This design was run with modified .lib files in place of the original ASAP7 PDK's. Gate delays, capacitances and power were changed (see the excerpt below), so these are not the results of the original ASAP7. The PDK's .lef, .gds and wire RC files are unchanged.

==> src/rtl/muldiv_unit.sv <==
`timescale 1ns/1ps
// ---------------------------------------------------------------------------
// muldiv_unit -- iterative 32-bit multiply / divide unit with HI/LO registers.
//
// Multiply is radix-2 shift-add (one multiplier bit per cycle). Divide is
// restoring division (one quotient bit per cycle). Signed operations run on
// magnitudes, and the signs are applied in a final FIXUP cycle. Every accepted
// operation takes 33 cycles from start to done.
//
// Ports:
//   clk       in   sole clock, rising edge
//   rst       in   asynchronous reset, active low
//   start     in   request a new operation (sampled only when idle)
//   op        in   `Mult / `Multu / `Div / `Divu (other codes are ignored)
//   src_a     in   multiplicand / dividend
//   src_b     in   multiplier / divisor
//   flush     in   abort the running operation; suppresses start when idle
//   busy      out  operation in progress (CALC or FIXUP)
//   done      out  one-cycle pulse when hi/lo are written
//   div_zero  out  one-cycle pulse with done for a divide by zero
//   hi, lo    out  HI / LO result registers
// ---------------------------------------------------------------------------

`ifndef ALUOpWidth
`define ALUOpWidth 4
`endif
`ifndef Mult
`define Mult  4'd8
`endif
`ifndef Multu
`define Multu 4'd9
`endif
`ifndef Div
`define Div   4'd10
`endif
`ifndef Divu
`define Divu  4'd11
`endif

module muldiv_unit (
  input  logic                   clk,
  input  logic                   rst,
  input  logic                   start,
  input  logic [`ALUOpWidth-1:0] op,
  input  logic [31:0]            src_a,
  input  logic [31:0]            src_b,
  input  logic                   flush,
  output logic                   busy,
  output logic                   done,
  output logic                   div_zero,
  output logic [31:0]            hi,
  output logic [31:0]            lo
);

  typedef enum logic [1:0] {
    ST_IDLE  = 2'd0,
    ST_CALC  = 2'd1,
    ST_FIXUP = 2'd2
  } state_t;

  state_t      state_q, state_d;
  logic [4:0]  cnt_q, cnt_d;
  logic        is_div_q, is_div_d;
  logic        neg_res_q, neg_res_d;   // product / quotient must be negated
  logic        neg_rem_q, neg_rem_d;   // remainder must be negated
  logic        b_zero_q, b_zero_d;
  logic [31:0] a_raw_q, a_raw_d;       // unmodified dividend for divide-by-zero
  logic [31:0] m_q, m_d;               // |multiplicand| or |divisor|
  logic [63:0] acc_q, acc_d;
  logic [31:0] hi_q, hi_d;
  logic [31:0] lo_q, lo_d;
  logic        done_q, done_d;
  logic        div_zero_q, div_zero_d;

  // Operation decode (only meaningful while idle).
  logic        op_valid, op_signed, op_div;
  logic [31:0] a_abs, b_abs;

  // Iteration datapath.
  logic [32:0] mul_sum;
  logic [63:0] mul_next;
  logic [32:0] div_pr;
  logic [32:0] div_diff;
  logic        div_ok;
  logic [63:0] div_next;

  // Sign-corrected results.
  logic [63:0] prod_fix;
  logic [31:0] quo_fix;
  logic [31:0] rem_fix;

  always_comb begin
    op_valid  = (op == `Mult) || (op == `Multu) || (op == `Div) || (op == `Divu);
    op_signed = (op == `Mult) || (op == `Div);
    op_div    = (op == `Div)  || (op == `Divu);
    // Negating 0x80000000 yields 0x80000000, which is the correct magnitude
    // when read as unsigned.
    a_abs     = (op_signed && src_a[31]) ? (32'd0 - src_a) : src_a;
    b_abs     = (op_signed && src_b[31]) ? (32'd0 - src_b) : src_b;
  end

  // Shift-add step: acc = {partial product, remaining multiplier bits}.
  // The 33-bit sum keeps the carry, which shifts down into bit 63.
  always_comb begin
    mul_sum  = {1'b0, acc_q[63:32]} + (acc_q[0] ? {1'b0, m_q} : 33'd0);
    mul_next = {mul_sum, acc_q[31:1]};
  end

  // Restoring step: acc = {partial remainder, dividend bits / quotient bits}.
  // The shifted remainder needs 33 bits; a clear top bit of the difference
  // means the trial subtract fits and the quotient bit is 1.
  always_comb begin
    div_pr   = {acc_q[63:32], acc_q[31]};
    div_diff = div_pr - {1'b0, m_q};
    div_ok   = ~div_diff[32];
    div_next = {(div_ok ? div_diff[31:0] : div_pr[31:0]), acc_q[30:0], div_ok};
  end

  always_comb begin
    prod_fix = neg_res_q ? (64'd0 - acc_q) : acc_q;
    quo_fix  = neg_res_q ? (32'd0 - acc_q[31:0]) : acc_q[31:0];
    rem_fix  = neg_rem_q ? (32'd0 - acc_q[63:32]) : acc_q[63:32];
  end

  always_comb begin
    state_d    = state_q;
    cnt_d      = cnt_q;
    is_div_d   = is_div_q;
    neg_res_d  = neg_res_q;
    neg_rem_d  = neg_rem_q;
    b_zero_d   = b_zero_q;
    a_raw_d    = a_raw_q;
    m_d        = m_q;
    acc_d      = acc_q;
    hi_d       = hi_q;
    lo_d       = lo_q;
    done_d     = 1'b0;
    div_zero_d = 1'b0;

    case (state_q)
      ST_IDLE: begin
        if (start && !flush && op_valid) begin
          state_d   = ST_CALC;
          cnt_d     = 5'd0;
          is_div_d  = op_div;
          neg_res_d = op_signed && (src_a[31] ^ src_b[31]);
          neg_rem_d = op_signed && src_a[31];
          b_zero_d  = (src_b == 32'd0);
          a_raw_d   = src_a;
          if (op_div) begin
            m_d   = b_abs;
            acc_d = {32'd0, a_abs};
          end else begin
            m_d   = a_abs;
            acc_d = {32'd0, b_abs};
          end
        end
      end

      ST_CALC: begin
        if (flush) begin
          state_d = ST_IDLE;
        end else begin
          acc_d = is_div_q ? div_next : mul_next;
          cnt_d = cnt_q + 5'd1;
          if (cnt_q == 5'd31) begin
            state_d = ST_FIXUP;
          end
        end
      end

      ST_FIXUP: begin
        state_d = ST_IDLE;
        if (!flush) begin
          done_d = 1'b1;
          if (!is_div_q) begin
            hi_d = prod_fix[63:32];
            lo_d = prod_fix[31:0];
          end else if (b_zero_q) begin
            // The iteration still runs on a zero divisor; its result is
            // simply discarded here.
            hi_d       = a_raw_q;
            lo_d       = 32'hFFFF_FFFF;
            div_zero_d = 1'b1;
          end else begin
            hi_d = rem_fix;
            lo_d = quo_fix;
          end
        end
      end

      default: begin
        state_d = ST_IDLE;
      end
    endcase
  end

  always_ff @(posedge clk or negedge rst) begin
    if (!rst) begin
      state_q    <= ST_IDLE;
      cnt_q      <= 5'd0;
      is_div_q   <= 1'b0;
      neg_res_q  <= 1'b0;
      neg_rem_q  <= 1'b0;
      b_zero_q   <= 1'b0;
      a_raw_q    <= 32'd0;
      m_q        <= 32'd0;
      acc_q      <= 64'd0;
      hi_q       <= 32'd0;
      lo_q       <= 32'd0;
      done_q     <= 1'b0;
      div_zero_q <= 1'b0;
    end else begin
      state_q    <= state_d;
      cnt_q      <= cnt_d;
      is_div_q   <= is_div_d;
      neg_res_q  <= neg_res_d;
      neg_rem_q  <= neg_rem_d;
      b_zero_q   <= b_zero_d;
      a_raw_q    <= a_raw_d;
      m_q        <= m_d;
      acc_q      <= acc_d;
      hi_q       <= hi_d;
      lo_q       <= lo_d;
      done_q     <= done_d;
      div_zero_q <= div_zero_d;
    end
  end

  assign busy     = (state_q != ST_IDLE);
  assign done     = done_q;
  assign div_zero = div_zero_q;
  assign hi       = hi_q;
  assign lo       = lo_q;

endmodule

==> config.mk <==
export PLATFORM = asap7
export DESIGN_NAME = muldiv_unit
export DESIGN_NICKNAME = d
export VERILOG_FILES = /design/src/rtl/muldiv_unit.sv
export SDC_FILE = /design/constraint.sdc
export NUM_CORES = 1
export LEC_CHECK = 0
export ABC_AREA = 1
export BUFFER_PORTS_ARGS = -buffer_cell BUFx2_ASAP7_75t_R
export CAP_MARGIN = 20
export CORE_MARGIN = 1
export CORE_UTILIZATION = 53
export CORNER = WC
export CTS_CLUSTER_SIZE = 16
export DETAILED_ROUTE_END_ITERATION = 6
export PLACE_DENSITY = 0.73
export SLEW_MARGIN = 20
export SYNTH_ARGS = -nofsm -noshare
export SYNTH_HDL_FRONTEND = slang
export SYNTH_SLANG_ARGS = --single-unit
export WC_NLDM_LIB_FILES = /design/modified/asap7sc7p5t_AO_RVT_SS_nldm_211120.lib /design/modified/asap7sc7p5t_INVBUF_RVT_SS_nldm_220122.lib /design/modified/asap7sc7p5t_OA_RVT_SS_nldm_211120.lib /design/modified/asap7sc7p5t_SIMPLE_RVT_SS_nldm_211120.lib /design/modified/asap7sc7p5t_SEQ_RVT_SS_nldm_220123.lib
==> constraint.sdc <==
# times in ps, capacitances in fF
create_clock -name clk -period 880 [get_ports clk]
set_clock_uncertainty 5 [all_clocks]
set_input_delay 44 -clock clk [delete_from_list [all_inputs] [get_ports clk]]
set_output_delay 44 -clock clk [all_outputs]
set_load 2 [all_outputs]
==> asap7_excerpts/config.mk <==
# Some lines of asap7/config.mk
# The design's config.mk overrides what is set with ?=.
export DONT_USE_CELLS          = *x1p*_ASAP7* *xp*_ASAP7*
export DONT_USE_CELLS          += SDF* ICG*
export MIN_ROUTING_LAYER       ?= M2
export MIN_CLK_ROUTING_LAYER   ?= M4
export MAX_ROUTING_LAYER       ?= M7
==> asap7_excerpts/tech.lef <==
# Some lines of asap7/lef/asap7_tech_1x_201209.lef
LAYER M2
  TYPE ROUTING ;
  DIRECTION HORIZONTAL ;
  WIDTH 0.018 ;
  PITCH 0.045 0.036 ;
END M2
LAYER M3
  TYPE ROUTING ;
  DIRECTION VERTICAL ;
  PITCH 0.036 ;
  WIDTH 0.018 ;
END M3
LAYER M4
  TYPE ROUTING ;
  DIRECTION HORIZONTAL ;
  PITCH 0.048 ;
  WIDTH 0.024 ;
END M4
LAYER M5
  TYPE ROUTING ;
  DIRECTION VERTICAL ;
  PITCH 0.048 ;
  WIDTH 0.024 ;
END M5
LAYER M6
  TYPE ROUTING ;
  DIRECTION HORIZONTAL ;
  PITCH 0.064 ;
  WIDTH 0.032 ;
END M6
LAYER M7
  TYPE ROUTING ;
  DIRECTION VERTICAL ;
  PITCH 0.064 ;
  WIDTH 0.032 ;
  TYPE ROUTING ;
  DIRECTION VERTICAL ;
END M7
# Some lines of asap7/lef/asap7sc7p5t_28_R_1x_220121a.lef
SITE asap7sc7p5t
  CLASS CORE ;
  SIZE 0.054 BY 0.270 ;
END asap7sc7p5t
==> asap7_excerpts/setRC.tcl <==
# Some lines of asap7/setRC.tcl
# kohm/um and fF/um, for estimates until the routed wires are extracted.
set_layer_rc -layer M2 -resistance 4.62311E-02 -capacitance 1.84542E-01
set_layer_rc -layer M3 -resistance 3.63251E-02 -capacitance 1.53955E-01
set_layer_rc -layer M4 -resistance 2.03083E-02 -capacitance 1.89434E-01
set_layer_rc -layer M5 -resistance 1.93005E-02 -capacitance 1.71593E-01
set_layer_rc -layer M6 -resistance 1.18619E-02 -capacitance 1.76146E-01
set_layer_rc -layer M7 -resistance 1.25311E-02 -capacitance 1.47030E-01
set_wire_rc -signal -resistance 3.23151E-02 -capacitance 1.73323E-01
set_wire_rc -clock -resistance 5.13971E-02 -capacitance 1.44549E-01
==> asap7_excerpts/modified/cells.lib <==
/* Modified .lib (not the original ASAP7 values) */
/* Excerpt of the modified library that the flow read. Cells: for some kinds of gate, the type with
   the most instances after synthesis (run 1). Some cells of the worst setup path after layout (run
   1) are included. Some of that path's arcs have their delay table, with only the index points near
   the path's slews and loads. Where several tables fit an arc's edges, the slowest sets its delay;
   tables that set no delay on this path are left out. The other tables are samples, cut to their
   first index points. All files have the units and conditions of the first. Other cells, attributes
   and tables are omitted. */
/* /design/modified/asap7sc7p5t_AO_RVT_SS_nldm_211120.lib (modified) */
library (asap7sc7p5t_AO_RVT_SS_nldm_211120) {
  delay_model : table_lookup;
  capacitive_load_unit (1,ff);
  leakage_power_unit : "1pW";
  time_unit : "1ps";
  voltage_unit : "1V";
  nom_voltage : 0.63;
  lu_table_template (delay_template_7x7_x1) {
    variable_1 : input_net_transition;
    variable_2 : total_output_net_capacitance;
  }
  power_lut_template (power_template_7x7_x1) {
    variable_1 : input_transition_time;
    variable_2 : total_output_net_capacitance;
  }
  cell (AO21x1_ASAP7_75t_R) {
    area : 0.08748;
    leakage_power () {
      value : 2217.84;
    }
    pin (Y) {
      direction : output;
      function : "(A1 * A2) + (B)";
      internal_power () {
        related_pin : "B";
        when : "(!A1 * !A2)";
        rise_power (power_template_7x7_x1) {
          index_1 ("5, 10");
          index_2 ("0.72, 1.44, 2.88");
          values ( \
            "0.0957782, 0.0989202, 0.101321", \
            "0.0930038, 0.0962674, 0.0988955" \
          );
        }
      }
    }
    pin (A1) {
      direction : input;
      capacitance : 0.596827;
    }
    pin (A2) {
      direction : input;
      capacitance : 0.612772;
    }
    pin (B) {
      direction : input;
      capacitance : 0.613804;
    }
  }
  cell (AOI21x1_ASAP7_75t_R) {
    area : 0.11664;
    pin (Y) {
      direction : output;
      function : "(!A1 * !B) + (!A2 * !B)";
      timing () {
        related_pin : "A1";
        timing_sense : negative_unate;
        timing_type : combinational;
        cell_fall (delay_template_7x7_x1) {
          index_1 ("20, 40, 80, 160");
          index_2 ("2.88, 5.76");
          values ( \
            "19.906, 29.8537", \
            "25.4302, 35.3318", \
            "33.9236, 46.0371", \
            "45.3971, 61.8063" \
          );
        }
      }
    }
    pin (A1) {
      direction : input;
      capacitance : 1.19416;
    }
    pin (A2) {
      direction : input;
      capacitance : 1.02701;
    }
    pin (B) {
      direction : input;
      capacitance : 1.23697;
    }
  }
}
/* /design/modified/asap7sc7p5t_INVBUF_RVT_SS_nldm_220122.lib (modified) */
library (asap7sc7p5t_INVBUF_RVT_SS_nldm_211120) {
  lu_table_template (delay_template_7x7_x1) {
    variable_1 : input_net_transition;
    variable_2 : total_output_net_capacitance;
  }
  cell (BUFx2_ASAP7_75t_R) {
    area : 0.0729;
    leakage_power () {
      value : 3319.18;
    }
    pin (Y) {
      direction : output;
      function : "A";
    }
    pin (A) {
      direction : input;
      capacitance : 0.65845;
    }
  }
  cell (BUFx3_ASAP7_75t_R) {
    area : 0.08748;
    pin (Y) {
      direction : output;
      function : "A";
      timing () {
        related_pin : "A";
        timing_sense : positive_unate;
        timing_type : combinational;
        cell_rise (delay_template_7x7_x1) {
          index_1 ("20, 40, 80, 160");
          index_2 ("11.52, 23.04, 46.08, 92.16");
          values ( \
            "52.7315, 78.7834, 130.603, 234.05", \
            "59.7764, 85.8633, 137.697, 241.152", \
            "70.4132, 96.4071, 148.224, 251.694", \
            "85.1564, 111.291, 162.879, 266.372" \
          );
        }
      }
    }
    pin (A) {
      direction : input;
      capacitance : 0.764019;
    }
  }
  cell (INVx1_ASAP7_75t_R) {
    area : 0.04374;
    leakage_power () {
      value : 933.449;
    }
    pin (Y) {
      direction : output;
      function : "!A";
      timing () {
        related_pin : "A";
        timing_sense : negative_unate;
        timing_type : combinational;
        cell_rise (delay_template_7x7_x1) {
          index_1 ("80, 160");
          index_2 ("1.44, 2.88, 5.76, 11.52");
          values ( \
            "47.522, 65.8997, 93.1108, 141.666", \
            "63.1765, 88.8553, 127.011, 181.955" \
          );
        }
      }
    }
    pin (A) {
      direction : input;
      capacitance : 0.752396;
    }
  }
}
/* /design/modified/asap7sc7p5t_OA_RVT_SS_nldm_211120.lib (modified) */
library (asap7sc7p5t_OA_RVT_SS_nldm_211120) {
  lu_table_template (delay_template_7x7_x1) {
    variable_1 : input_net_transition;
    variable_2 : total_output_net_capacitance;
  }
  cell (OAI21x1_ASAP7_75t_R) {
    area : 0.11664;
    leakage_power () {
      value : 2902;
    }
    pin (Y) {
      direction : output;
      function : "(!A1 * !A2) + (!B)";
      timing () {
        related_pin : "A2";
        timing_sense : negative_unate;
        timing_type : combinational;
        cell_fall (delay_template_7x7_x1) {
          index_1 ("10, 20, 40");
          index_2 ("0.72, 1.44");
          values ( \
            "12.4815, 15.7133", \
            "15.0697, 18.4325", \
            "19.0744, 22.9564" \
          );
        }
      }
    }
    pin (A1) {
      direction : input;
      capacitance : 1.44982;
    }
    pin (A2) {
      direction : input;
      capacitance : 1.23286;
    }
    pin (B) {
      direction : input;
      capacitance : 1.64626;
    }
  }
}
/* /design/modified/asap7sc7p5t_SIMPLE_RVT_SS_nldm_211120.lib (modified) */
library (asap7sc7p5t_SIMPLE_RVT_SS_nldm_211120) {
  lu_table_template (delay_template_7x7_x1) {
    variable_1 : input_net_transition;
    variable_2 : total_output_net_capacitance;
  }
  power_lut_template (power_template_7x7_x1) {
    variable_1 : input_transition_time;
    variable_2 : total_output_net_capacitance;
  }
  cell (AND2x2_ASAP7_75t_R) {
    area : 0.08748;
    leakage_power () {
      value : 4946.03;
    }
    pin (Y) {
      direction : output;
      function : "(A * B)";
      timing () {
        related_pin : "A";
        timing_sense : positive_unate;
        timing_type : combinational;
        cell_rise (delay_template_7x7_x1) {
          index_1 ("5, 10, 20");
          index_2 ("1.44, 2.88");
          values ( \
            "34.5646, 41.4951", \
            "36.3063, 43.2335", \
            "39.5062, 46.4117" \
          );
        }
      }
    }
    pin (A) {
      direction : input;
      capacitance : 0.554895;
    }
    pin (B) {
      direction : input;
      capacitance : 0.608081;
    }
  }
  cell (FAx1_ASAP7_75t_R) {
    area : 0.20412;
    pin (CON) {
      direction : output;
      function : "(!A * !B) + (!A * !CI) + (!B * !CI)";
      timing () {
        related_pin : "CI";
        timing_sense : negative_unate;
        timing_type : combinational;
        when : "(!A * B)";
        cell_rise (delay_template_7x7_x1) {
          index_1 ("40, 80, 160");
          index_2 ("0.72, 1.44, 2.88, 5.76");
          values ( \
            "33.9615, 42.311, 59.0837, 91.8071", \
            "43.6092, 53.5266, 70.1205, 103.155", \
            "55.9698, 69.0302, 90.9883, 126.748" \
          );
        }
      }
    }
    pin (SN) {
      direction : output;
      function : "(A * B * !CI) + (A * !B * CI) + (!A * B * CI) + (!A * !B * !CI)";
    }
    pin (A) {
      direction : input;
      capacitance : 2.62302;
    }
    pin (B) {
      direction : input;
      capacitance : 2.87004;
    }
    pin (CI) {
      direction : input;
      capacitance : 2.17792;
    }
  }
  cell (MAJx2_ASAP7_75t_R) {
    area : 0.13122;
    leakage_power () {
      value : 4358.85;
    }
    pin (Y) {
      direction : output;
      function : "(A * B) + (A * C) + (B * C)";
    }
    pin (A) {
      direction : input;
      capacitance : 0.867173;
    }
    pin (B) {
      direction : input;
      capacitance : 1.63212;
    }
    pin (C) {
      direction : input;
      capacitance : 1.37689;
    }
  }
  cell (NAND2x1_ASAP7_75t_R) {
    area : 0.08748;
    leakage_power () {
      value : 2457.96;
    }
    pin (Y) {
      direction : output;
      function : "(!A) + (!B)";
      timing () {
        related_pin : "B";
        timing_sense : negative_unate;
        timing_type : combinational;
        cell_fall (delay_template_7x7_x1) {
          index_1 ("80, 160");
          index_2 ("0.72, 1.44");
          values ( \
            "28.6483, 37.4255", \
            "36.0336, 48.3004" \
          );
        }
      }
    }
    pin (A) {
      direction : input;
      capacitance : 1.42434;
    }
    pin (B) {
      direction : input;
      capacitance : 1.42364;
    }
  }
  cell (NOR2x1_ASAP7_75t_R) {
    area : 0.08748;
    leakage_power () {
      value : 2177.57;
    }
    pin (Y) {
      direction : output;
      function : "(!A * !B)";
      timing () {
        related_pin : "A";
        timing_sense : negative_unate;
        timing_type : combinational;
        cell_rise (delay_template_7x7_x1) {
          index_1 ("40, 80");
          index_2 ("0.72, 1.44");
          values ( \
            "18.0595, 22.6059", \
            "21.7535, 27.5224" \
          );
        }
      }
      internal_power () {
        related_pin : "B";
        rise_power (power_template_7x7_x1) {
          index_1 ("5, 10");
          index_2 ("0.72, 1.44");
          values ( \
            "0.290082, 0.294304", \
            "0.282304, 0.287369" \
          );
        }
      }
    }
    pin (A) {
      direction : input;
      capacitance : 0.987215;
    }
    pin (B) {
      direction : input;
      capacitance : 1.00344;
    }
  }
  cell (OR2x2_ASAP7_75t_R) {
    area : 0.08748;
    pin (Y) {
      direction : output;
      function : "(A) + (B)";
      timing () {
        related_pin : "B";
        timing_sense : positive_unate;
        timing_type : combinational;
        cell_rise (delay_template_7x7_x1) {
          index_1 ("20, 40");
          index_2 ("1.44, 2.88");
          values ( \
            "25.3333, 29.711", \
            "31.0284, 35.3899" \
          );
        }
      }
    }
    pin (A) {
      direction : input;
      capacitance : 0.619675;
    }
    pin (B) {
      direction : input;
      capacitance : 0.637736;
    }
  }
  cell (OR3x1_ASAP7_75t_R) {
    area : 0.08748;
    leakage_power () {
      value : 2066.99;
    }
    pin (Y) {
      direction : output;
      function : "(A) + (B) + (C)";
    }
    pin (A) {
      direction : input;
      capacitance : 0.719424;
    }
    pin (B) {
      direction : input;
      capacitance : 0.669283;
    }
    pin (C) {
      direction : input;
      capacitance : 0.669965;
    }
  }
  cell (TIEHIx1_ASAP7_75t_R) {
    area : 0.04374;
    leakage_power () {
      value : 2.49403;
    }
    pin (H) {
      direction : output;
      function : "1";
    }
  }
  cell (XOR2x2_ASAP7_75t_R) {
    area : 0.16038;
    leakage_power () {
      value : 4410.65;
    }
    pin (Y) {
      direction : output;
      function : "(A * !B) + (!A * B)";
      timing () {
        related_pin : "A";
        timing_sense : positive_unate;
        timing_type : combinational;
        when : "!B";
        cell_rise (delay_template_7x7_x1) {
          index_1 ("5, 10");
          index_2 ("1.44, 2.88");
          values ( \
            "37.5801, 44.5261", \
            "39.2371, 46.1683" \
          );
        }
      }
    }
    pin (A) {
      direction : input;
      capacitance : 0.915035;
    }
    pin (B) {
      direction : input;
      capacitance : 0.973248;
    }
  }
}
/* /design/modified/asap7sc7p5t_SEQ_RVT_SS_nldm_220123.lib (modified) */
library (asap7sc7p5t_SEQ_RVT_SS_nldm_220123) {
  lu_table_template (delay_template_7x7) {
    variable_1 : input_net_transition;
    variable_2 : total_output_net_capacitance;
  }
  power_lut_template (passive_power_template_7x1) {
    variable_1 : input_transition_time;
  }
  cell (DFFASRHQNx1_ASAP7_75t_R) {
    area : 0.37908;
    leakage_power () {
      value : 10731.8;
    }
    pin (QN) {
      direction : output;
      function : "IQN";
      timing () {
        related_pin : "CLK";
        timing_sense : non_unate;
        timing_type : rising_edge;
        cell_fall (delay_template_7x7) {
          index_1 ("20, 40, 80");
          index_2 ("5.76, 11.52");
          values ( \
            "100.083, 125.248", \
            "105.396, 130.588", \
            "113.923, 139.119" \
          );
        }
      }
    }
    pin (CLK) {
      direction : input;
      capacitance : 0.590216;
      internal_power () {
        when : "(!D * !RESETN * !SETN * !QN)";
        rise_power (passive_power_template_7x1) {
          index_1 ("5, 10");
          values ( \
            "0.307789, 0.305509" \
          );
        }
      }
    }
    pin (D) {
      direction : input;
      capacitance : 0.717823;
    }
    pin (RESETN) {
      direction : input;
      capacitance : 0.957474;
    }
    pin (SETN) {
      direction : input;
      capacitance : 1.39592;
    }
    ff (IQN,IQNN) {
      clear : "!SETN";
      clocked_on : "CLK";
      next_state : "!D";
      preset : "!RESETN";
    }
  }
}
The following results are with the modified .lib, not the original.
Cells and area after synthesis (run 1), for the excerpt's cell types
Instances and area: NOR2x1 (number 545, area 47.677 sq um); AO21x1 (number 426, area 37.266 sq um); INVx1 (number 327, area 14.303 sq um); AOI21x1 (number 286, area 33.359 sq um); DFFASRHQNx1 (number 205, area 77.711 sq um); NAND2x1 (number 136, area 11.897 sq um); BUFx2 (number 122, area 8.894 sq um); XOR2x2 (number 105, area 16.840 sq um); OR3x1 (number 105, area 9.185 sq um); OAI21x1 (number 102, area 11.897 sq um); OR2x2 (number 72, area 6.299 sq um); AND2x2 (number 69, area 6.036 sq um); BUFx3 (number 30, area 2.624 sq um); MAJx2 (number 14, area 1.837 sq um); FAx1 (number 2, area 0.408 sq um); TIEHIx1 (number 1, area 0.044 sq um); other types (25) (number 384, area 49.485 sq um); total (number 2931, area 335.763 sq um).

Worst setup path after layout (run 1), arc by arc
Extracted parasitics: loads include the wires, and delays are computed at the effective capacitance, not at the whole load.

Path type: register -> register. Clock arrival at the launching flip-flop: 138.9 ps.

Arcs: DFFASRHQNx1 (timing arc CLK->QN, edges rise->fall, input wire delay 0.0 ps, input transition 25.7 ps, load capacitance 8.25 fF, cell delay 112.1 ps); INVx1 (timing arc A->Y, edges fall->rise, input wire delay 0.7 ps, input transition 88.4 ps, load capacitance 3.59 fF, cell delay 75.2 ps); NOR2x1 (timing arc B->Y, edges rise->fall, input wire delay 0.2 ps, input transition 95.5 ps, load capacitance 3.08 fF, cell delay 41.2 ps); FAx1 (timing arc CI->CON, edges fall->rise, input wire delay 0.4 ps, input transition 45.8 ps, load capacitance 2.57 fF, cell delay 57.0 ps); OAI21x1 (timing arc B->Y, edges rise->fall, input wire delay 0.2 ps, input transition 96.2 ps, load capacitance 1.80 fF, cell delay 39.2 ps); AOI21x1 (timing arc A2->Y, edges fall->rise, input wire delay 0.2 ps, input transition 42.9 ps, load capacitance 4.27 fF, cell delay 36.7 ps); AOI21x1 (timing arc A1->Y, edges rise->fall, input wire delay 0.5 ps, input transition 57.9 ps, load capacitance 3.95 fF, cell delay 33.0 ps); NOR2x1 (timing arc A->Y, edges fall->rise, input wire delay 0.8 ps, input transition 41.8 ps, load capacitance 1.38 fF, cell delay 22.4 ps); OAI21x1 (timing arc A2->Y, edges rise->fall, input wire delay 0.1 ps, input transition 24.5 ps, load capacitance 1.33 fF, cell delay 18.9 ps); AOI21x1 (timing arc A2->Y, edges fall->rise, input wire delay 0.2 ps, input transition 23.6 ps, load capacitance 2.71 fF, cell delay 25.2 ps); BUFx3 (timing arc A->Y, edges rise->rise, input wire delay 0.2 ps, input transition 48.0 ps, load capacitance 30.59 fF, cell delay 102.7 ps); OR2x2 (timing arc A->Y, edges rise->rise, input wire delay 3.9 ps, input transition 168.3 ps, load capacitance 18.81 fF, cell delay 99.3 ps); NAND2x1 (timing arc B->Y, edges rise->fall, input wire delay 7.7 ps, input transition 125.8 ps, load capacitance 1.24 fF, cell delay 40.6 ps); AOI21x1 (timing arc A2->Y, edges fall->rise, input wire delay 0.2 ps, input transition 49.6 ps, load capacitance 0.79 fF, cell delay 19.2 ps); OR2x2 (timing arc B->Y, edges rise->rise, input wire delay 0.1 ps, input transition 27.0 ps, load capacitance 0.86 fF, cell delay 25.6 ps).

Arrival time: 902.3 ps. Required time: 986.6 ps. Slack: 84.3 ps.

The following results are with the modified .lib, not the original.
==> results of run 1 <==
==> power groups by stage <==
stage	combinational [uW]	clock (uW)	sequential, uW
final	1560	270	534
after CTS	1540	269	528
after floorplan	1440	0	461
after global routing	1610	276	535
after detailed placement	1520	0	534
after global placement	1510	0	532
==> logic make-up after synthesis <==
logic type	Yosys count
simple gates	1099
compound gates	974
buf+inv	508
flops	205
xor+xnor	128
fa+ha+maj	16
other cells	1
==> routing by layer <==
layer,vias up,track usage [%]
M7,-,0
M6,0,0
M5,8,3.495
M4,257,3.731
M3,2460,31.84
M2,15700,36.23
M1,10240,-
==> sequential cells by signal, summed over array words and instances (netlist names) <==
name       cells
acc_q         64
a_raw_q       32
hi            32
lo            32
m_q           32
cnt_q          5
state_q        2
b_zero_q       1
div_zero       1
done           1
is_div_q       1
neg_rem_q      1
neg_res_q      1
==> cell usage after synthesis, drive strengths merged <==
library cell	n
AOI22	28
AO31	7
AND2	70
DFFASRHQN	205
OA211	6
OR3	105
OR4	18
AND4	15
XNOR2	23
OAI21	102
AO32	3
AO221	16
INV	344
AND3	39
AOI21	286
XOR2	105
OA22	9
OR5	5
AOI211	7
TIEHI	1
NOR3	84
BUF	164
MAJ	14
AO22	8
OR2	72
NAND2	137
OA21	76
FA	2
AO21	426
NOR2	553
AND5	1
==> cell type report <==
type / instances / share of cell area (%)
inverter: 344 / 4.214
tie: 205 / 2.420
clock buffer: 18 / 1.409
multi-input combinational: 2217 / 61.90
tap: 231 / 1.818
sequential: 205 / 20.97
timing repair buffer: 325 / 7.275
==> how the worst max path moves through the flow <==
| stage | from | to | depth (start not counted) |
|---|---|---|---|
| finish | acc_q[31] | acc_q[36] | 14 |
| floorplan | acc_q[0] | acc_q[63] | 18 |
| global route | acc_q[31] | acc_q[36] | 14 |
| detailed placement | acc_q[31] | acc_q[36] | 14 |
| global placement | acc_q[31] | acc_q[36] | 14 |
| CTS | acc_q[31] | acc_q[36] | 14 |
==> through the flow <==
step           instances  setup WS (ps)  util [%]  instance area [um2]  hold WS [ps]
2_1_floorplan       3135          225.0         -                344.7         17.25
6_report            3545          84.32     59.41                370.6         2.944
3_5_place_dp        3396          102.9     56.66                353.4         61.82
4_1_cts             3534          94.46     58.92                367.5        0.4372
5_1_grt             3545          62.93     59.41                370.6        0.2992
3_3_place_gp        3396          119.3     56.66                353.4         61.17
==> worst max-delay path: stages, from the launching register on <==
cell         delay, ps
DFFASRHQNx1        112
INVx1               75
NOR2x1              41
FAx1                57
OAI21x1             39
AOI21x1             37
AOI21x1             33
NOR2x1              22
OAI21x1             19
AOI21x1             25
BUFx3              103
OR2x2               99
NAND2x1             41
AOI21x1             19
OR2x2               26
==> flow_summary_export.csv, run 1 <==
group,metric,value,unit
place,place_congestion,0.6378,
run_status,status,"finished, final reports clean",
place,io_buffers,138,
final_layout,diodes,0,
pwr,powerDensity,6384,mW/mm2
sta,tns,0,ps
clock_tree,clock_latency,141,ps
clock_tree,numCtsBuffers,16,
synth,synth_seq_cells,205,
final_layout,drive_gt1_share,23.02,%
sta,finalHoldViolCount,0,
global_route,first_global_vias,25000,
drt,wl_m2,3253,um
final_layout,areaGrowthSynthToFinish,10.37,%
synth,seq_area_frac_synth,23.14,%
sta,fin_crit_sh,90.42,%
pwr,clkPwrFrac,11.4,%
pwr,leakagePower,6.824,uW
critical_path,reg2reg_depth,14,
global_route,grt_overflow,0,
clock_tree,clock_path_buffers,3,
clock_tree,ctsHoldBuffers,120,
synth,synthAdderAreaFrac,0.6687,%
synth,syn_inst,2931,
global_route,grt_max_degree,74,
critical_path,critPathKind,"reg2reg",
drt,viasPerCell,8.085,
hold_path,worst_hold_path.endpoint,"acc_q[20]",
global_route,grt_pass1_wl,14320,um
pwr,p_sw,1031,uW
drt,route.m4.wl,1363,um
synth,synth.top_cell.area_share,23.14,%
die,die_x,27.17,um
sta,rsz0062_at_grt,"false",
drt,post-route-drc-count,0,
clock_tree,cts_root_buffer,"BUFx8",
synth,netlist_area,335.8,um2
die,num_rows,92,
clock_tree,clock_sinks,205,
synth,synthDistinctLibCells,41,
drt,highest_layer,"M6",
drt,drt-total-wl,9732,um
critical_path,rr_endpoint,"acc_q[36]",
die,dieArea,738.2,um2
critical_path,reg2reg_slack,84,ps
pwr,swShare,43.56,%
hold_path,hold_depth,5,
hold_path,hp-start,"op[1]",
critical_path,cp_max_fo,23,
critical_path,worst-endpoint-required,987,ps
die,initial_utilization,53.83,%
synth,synth_warnings,1,
hold_path,min_path_type,"in2reg",
sta,setup_viol,0,
critical_path,r2r-start,"acc_q[31]",
clock_tree,htreeDepth,1,
clock_tree,clk_pin_slew_worst_paths,27,ps
drt,wl_per_cell,2.745,um
drt,drt_pass1_iterations,4,
critical_path,cp-end-kind,"flop",
synth,yosys.area_share.xor_xnor,6.114,%
drt,m3_length,4753,um
pwr,pwr-share-comb,66.0,%
final_layout,fin_nets,3388,
final_layout,multi_input_area,229.4,um2
pwr,ir_drop,2.316,mV
synth,synth_compound_area_share,30.67,%
pwr,p_int,1328,uW
die,fp.coreArea,623.7,um2
sta,fin_crit,795.7,ps
drt,dr_total_vias,28660,
pwr,total_power,2366,uW
run,max-cap-violations,0,
final_layout,layout_common_cells,"NOR2x1 (545), AO21x1 (426), INVx1 (316), BUFx2 (295), AOI21x1 (286)",
critical_path,crit_arrival,902,ps
synth,ys_top_cells_by_area,"DFFASRHQNx1 (23%), NOR2x1 (14%), AO21x1 (11%)",
synth,yosys.area_share.simple,30.87,%
critical_path,startpoint_type,"flop",
pwr,p_seq_share,22.6,%
clock_tree,tritoncts,"built",
global_route,track_usage,15.46,%
synth,synth_comb_area_leader,"simple AND/OR/NAND/NOR gates",
synth,synth_top_area_cell,"DFFASRHQNx1",
sta,slew_headroom,22.61,%
drt,drt-initial-drc-count,551,
die,die_h,27.17,um
sta,max_freq,1.257,GHz
final_layout,nFillCells,3325,
drt,antenna_left,0,
final_layout,regArea,77.71,um2
sta,drv_slew,0,
sta,tightest_slew,247.7,ps
final_layout,final_common_cell,"NOR2x1",
place,hpwlAfterDp,7764,um
clock_tree,postCtsSetupBuffers,0,
die,io_pins,139,
synth,syn_area_per_cell,0.1146,um2
(Power assumes the default switching activity.)
==> inputs of run 2 (changes only) <==
--- a/config.mk
+++ b/config.mk
@@ -9,11 +9,10 @@
 export BUFFER_PORTS_ARGS = -buffer_cell BUFx2_ASAP7_75t_R
 export CAP_MARGIN = 20
 export CORE_MARGIN = 1
-export CORE_UTILIZATION = 53
+export CORE_UTILIZATION = 45
 export CORNER = WC
 export CTS_CLUSTER_SIZE = 16
 export DETAILED_ROUTE_END_ITERATION = 6
-export PLACE_DENSITY = 0.73
 export SLEW_MARGIN = 20
 export SYNTH_ARGS = -nofsm -noshare
 export SYNTH_HDL_FRONTEND = slang
The following results are with the modified .lib, not the original.
==> run 2 against run 1 <==
Net effect:
- sequential share of layout area hardly changed
- fmax rose by 5.4%
- flip-flop and latch count unchanged
- final cell count rose by 0.87%
- count of clock-buffer cells in the layout fell by 1
- non-clock buffer count up 11
- clock power is 2% lower
- die area up 16%
- wire length rose by 9.1%
- worst hold slack improved by 1.9 ps
- critical endpoint is now acc_q[35]
- largest cell class unchanged
==> flow_summary_export.csv, run 2 (synthesis gave the netlist of run 1 again) <==
group,metric,value,unit
hold_path,min_path_type,"in2reg",
final_layout,layoutNonFillerInstCount,3576,
final_layout,finalInstanceArea,371.4,um2
final_layout,final_common_cell,"NOR2x1",
critical_path,cp-end-kind,"flop",
place,dp_cells,3419,
clock_tree,postCtsSetupBuffers,0,
final_layout,top_register,"acc_q",
sta,finalHoldViolCount,0,
sta,fin_crit,754.7,ps
final_layout,drive_gt1_share,23.28,%
critical_path,startpoint_type,"flop",
die,initial_utilization,45.60,%
critical_path,reg2reg_slack,125,ps
clock_tree,cts_root_buffer,"BUFx8",
sta,drv_slew,0,
clock_tree,clock_path_buffers,3,
critical_path,critPathKind,"reg2reg",
clock_tree,clock_latency,146,ps
global_route,grt_max_degree,62,
final_layout,diodes,0,
final_layout,areaGrowthSynthToFinish,10.61,%
final_layout,fin_nets,3399,
sta,tns,0,ps
die,dieArea,859.4,um2
final_layout,layout_common_cells,"NOR2x1 (545), AO21x1 (426), INVx1 (316), BUFx2 (305), AOI21x1 (286)",
pwr,ir_drop,3.501,mV
drt,wl_m2,3807,um
drt,drt_pass1_iterations,4,
clock_tree,clk_pin_slew_worst_paths,27,ps
die,die_h,29.32,um
sta,setup_viol,0,
place,hpwlAfterDp,8567,um
clock_tree,numCtsBuffers,16,
sta,rsz0062_at_grt,"false",
drt,wl_per_cell,2.968,um
die,io_pins,139,
global_route,grt_overflow,0,
pwr,powerDensity,6402,mW/mm2
die,die_x,29.32,um
clock_tree,htreeDepth,1,
pwr,leakagePower,6.821,uW
clock_tree,ctsHoldBuffers,131,
place,place_congestion,0.6569,
clock_tree,tritoncts,"built",
global_route,first_global_vias,24700,
run,max-cap-violations,0,
run_status,status,"finished, final reports clean",
drt,post-route-drc-count,0,
drt,antenna_left,0,
sta,slew_headroom,22.63,%
place,io_buffers,138,
drt,drt-total-wl,10610,um
die,fp.coreArea,736.3,um2
global_route,track_usage,14.43,%
sta,tightest_slew,247.6,ps
final_layout,final_util,50.44,%
place,dpl_cell_area,354.5,um2
drt,drt-initial-drc-count,519,
sta,max_freq,1.325,GHz
drt,dr_total_vias,28150,
critical_path,crit_arrival,857,ps
final_layout,largest_reg_flops,64,
drt,m3_length,5278,um
clock_tree,clock_sinks,205,
sta,fin_crit_sh,85.76,%
drt,highest_layer,"M7",
global_route,grt_pass1_wl,15260,um
critical_path,cp_max_fo,22,
final_layout,nFillCells,4232,
die,num_rows,100,
critical_path,worst-endpoint-required,982,ps
drt,viasPerCell,7.871,
drt,route.m4.wl,1259,um
## run 2: changes by cell type in the layout (fill, tap and decap cells not counted), sizes merged
cell | previous run | this run
BUF | 343 | 353
CKINVDC | 0 | 1
## run 2: layout make-up
class / count / area (um2) / area share [%]
clock inverter: 1 / 0.3791 / 0.1021
sequential: 205 / 77.71 / 20.92
multi-input combinational: 2217 / 229.4 / 61.76
timing repair buffer: 336 / 27.13 / 7.306
tap: 251 / 7.319 / 1.971
clock buffer: 17 / 4.899 / 1.319
tie: 205 / 8.967 / 2.414
inverter: 344 / 15.62 / 4.204
## run 2: power by group
| group | internal [uW] | total [uW] | switching [uW] |
|---|---|---|---|
| Combinational | 763 | 1580 | 812 |
| Sequential | 397 | 532 | 134 |
| Clock | 163 | 265 | 102 |
| Total | 1320 | 2380 | 1050 |
## run 2: critical path: stages (launching register included)
cell and delay [ps]:
DFFASRHQNx1 135, INVx1 98, NAND2x1 70, AOI21x1 28
AO21x1 35, AO21x1 43, AO21x1 40, NOR3x2 25
BUFx2 129, OR3x1 49, AOI21x1 16, OAI21x1 20
## run 2: path summary, 6_finish.rpt
| path | cells past startpoint | start | endpoint |
|---|---|---|---|
| worst min-delay path | 4 | src_a[11] | a_raw_q[11] |
| max in group asynchronous | 4 | rst | a_raw_q[30] |
| worst max register to register | 11 | acc_q[50] | acc_q[35] |
| min in group asynchronous | 4 | rst | done |
| worst max-delay path | 11 | acc_q[50] | acc_q[35] |
| worst min register to register | 1 | hi[15] | hi[15] |
## run 2: through the flow
stage	total power [uW]	hold slack, ps	setup slack (ps)
2_1_floorplan	1899	17.25	225.0
3_3_place_gp	2070	60.70	165.4
3_5_place_dp	2078	61.82	158.6
4_1_cts	2360	0.2725	147.8
5_1_grt	2434	0.09907	114.3
6_report	2378	4.847	125.3
## run 2: per-layer routing
metal,GRT usage (%),vias up
M3,30.06,1925
M5,2.342,4
M1,-,10260
M6,0,2
M2,33.55,15750
M4,4.219,202
M7,0,-
==> inputs of run 3 (changes only) <==
--- a/config.mk
+++ b/config.mk
@@ -6,6 +6,7 @@
 export NUM_CORES = 1
 export LEC_CHECK = 0
 export ABC_AREA = 1
+export ABC_CLOCK_PERIOD_IN_PS = 880
 export BUFFER_PORTS_ARGS = -buffer_cell BUFx2_ASAP7_75t_R
 export CAP_MARGIN = 20
 export CORE_MARGIN = 1
==> constraint.sdc (replaced) <==
# times in ps, capacitances in fF
create_clock -name clk -period 880 [get_ports clk]
set_clock_uncertainty 5 [all_clocks]
set_input_delay 132 -clock clk [delete_from_list [all_inputs] [get_ports clk]]
set_output_delay 132 -clock clk [all_outputs]
set_load 2 [all_outputs]
The following results are with the modified .lib, not the original.
==> run 3 against run 2 <==
Net effect:
- sequential power up 0.8%
- die area did not move
- worst hold slack gained 10 ps
- combinational power about the same
- utilization decreased by 1.0 points
- register-to-register slack better by 20 ps
- fmax is 2.7% higher
- wire length increased by 2.2%
- critical path depth increased by 3
==> flow_summary_export.csv, run 3 (synthesis gave the netlist of run 1 again) <==
group,metric,value,unit
run_status,status,"finished, final reports clean",
global_route,grtUsagem2,34.11,%
final_layout,layout_common_cells,"NOR2x1 (545), AO21x1 (426), INVx1 (316), AOI21x1 (286)",
sta,fin_crit,734.7,ps
pwr,powerDensity,6541,mW/mm2
die,initial_utilization,45.60,%
die,fp.coreArea,736.3,um2
sta,setup_viol,0,
drt,dr_total_vias,27980,
clock_tree,cts_resized,0,
sta,slew_headroom,22.46,%
sta,finalHoldViolCount,0,
clock_tree,cts_root_buffer,"BUFx8",
clock_tree,clock_latency,149,ps
global_route,track_usage,14.71,%
pwr,total_power,2380,uW
clock_tree,ctsHoldBuffers,0,
pwr,p_seq_share,22.5,%
clock_tree,numCtsBuffers,16,
clock_tree,clock_sinks,205,
clock_tree,postCtsSetupBuffers,0,
sta,rsz0062_at_grt,"false",
critical_path,cp_max_fo,11,
place,hpwlAfterDp,8867,um
critical_path,cp-end-kind,"flop",
run,max-cap-violations,0,
clock_tree,htreeDepth,1,
sta,fin_crit_sh,83.49,%
final_layout,largest_reg_flops,64,
global_route,grt_pass1_wl,15440,um
final_layout,top_register,"acc_q",
pwr,leakagePower,6.628,uW
hold_path,min_path_type,"in2async",
pwr,swShare,44.33,%
global_route,use_m4,3.987,%
final_layout,areaGrowthSynthToFinish,8.359,%
die,num_rows,100,
drt,wl_per_cell,3.136,um
die,io_pins,139,
pwr,ir_drop,3.344,mV
die,dieArea,859.4,um2
pwr,p_int,1318,uW
global_route,grt_overflow,0,
die,die_h,29.32,um
drt,antenna_left,0,
critical_path,startpoint_type,"flop",
critical_path,critPathKind,"reg2reg",
sta,drv_slew,0,
final_layout,diodes,0,
drt,drt-total-wl,10850,um
critical_path,worst-endpoint-required,981,ps
final_layout,final_common_cell,"NOR2x1",
place,place_congestion,0.6712,
pwr,clkPwrFrac,11.1,%
drt,post-route-drc-count,0,
drt,viasPerCell,8.086,
global_route,grtUsagem3,30.72,%
clock_tree,tritoncts,"built",
place,io_buffers,138,
die,die_x,29.32,um
final_layout,drive_gt1_share,20.50,%
global_route,first_global_vias,24320,
clock_tree,clock_path_buffers,3,
pwr,pwr-share-comb,66.3,%
sta,max_freq,1.361,GHz
final_layout,nFillCells,4266,
pwr,p_sw,1055,uW
final_layout,fin_nets,3282,
critical_path,crit_arrival,835,ps
clock_tree,clk_pin_slew_worst_paths,28,ps
drt,drt_pass1_iterations,4,
drt,drt-initial-drc-count,539,
sta,tightest_slew,248.1,ps
global_route,grt_max_degree,92,
sta,tns,0,ps
global_route,grt.busiest_layer,"M2",
[run 3: cell types whose count changed in the layout (fill, tap and decap cells not counted)]
cell / previous run / this run
BUFx10: 2 / 3
BUFx4f: 0 / 1
BUFx2: 305 / 188
BUFx12: 4 / 5
BUFx6f: 7 / 6
BUFx5: 7 / 5
BUFx16f: 16 / 13
BUFx24: 0 / 4
[run 3: final timing paths]
| check | start | endpoint | slack [ps] | depth (start not counted) |
|---|---|---|---|---|
| worst max-delay path | acc_q[58] | acc_q[33] | 145 | 14 |
| worst min-delay path | rst | hi[17] | 15 | 1 |
| worst max register to register | acc_q[58] | acc_q[33] | 145 | 14 |
| worst min register to register | hi[26] | hi[26] | 61 | 1 |
| max in group asynchronous | rst | m_q[7] | 547 | 4 |
| min in group clk | src_a[27] | a_raw_q[27] | 20 | 2 |
[run 3: power groups by stage]
stage / registers, uW / clock network, uW / logic, uW
after detailed placement: 540 / 0 / 1550
final: 536 / 265 / 1580
after global placement: 539 / 0 / 1540
after global routing: 540 / 272 / 1620
after floorplan: 461 / 0 / 1440
after CTS: 534 / 265 / 1550
[run 3: area by class of cell]
type / instances / area, um2 / share of cell area (%)
clock buffers: 18 / 4.884 / 1.342
clock inverters: 1 / 0.3791 / 0.1042
inverters: 344 / 15.62 / 4.292
multi-input cells: 2217 / 229.4 / 63.04
flip-flops and latches: 205 / 77.71 / 21.36
well taps: 251 / 7.319 / 2.012
tie cells: 205 / 8.967 / 2.465
repair buffers: 219 / 19.58 / 5.382
[run 3: worst max-delay path, stage by stage (launching register included)]
cell and delay, ps:
DFFASRHQNx1 134, XOR2x2 106, OR2x2 42, NOR2x2 22, NAND2x1 41, NOR2x2 27
INVx2 20, NOR2x1 23, NOR3x2 23, BUFx2 70, BUFx6f 58, BUFx6f 44
OR3x1 28, AOI21x1 15, OAI21x1 20
[run 3: through the flow]
step	area, um2	hold WS, ps	utilization (%)	std cells	worst slack [ps]
floorplan	344.7	58.58	-	3135	225.0
global placement	354.8	60.96	48.19	3427	188.4
detailed placement	354.8	60.76	48.19	3427	178.5
CTS	360.1	14.50	48.91	3446	171.2
global route	363.8	12.71	49.41	3460	130.0
finish	363.8	14.92	49.41	3460	145.3
[run 3: per-layer routing]
| layer | vias to the layer above | part of all wire, % | wire [um] |
|---|---|---|---|
| M1 | 10030 | - | - |
| M2 | 15670 | 36 | 3856 |
| M3 | 2067 | 50 | 5394 |
| M4 | 214 | 12 | 1289 |
| M5 | 0 | 2.9 | 311 |
| M6 | 0 | 0 | 0 |
| M7 | - | 0 | 0 |
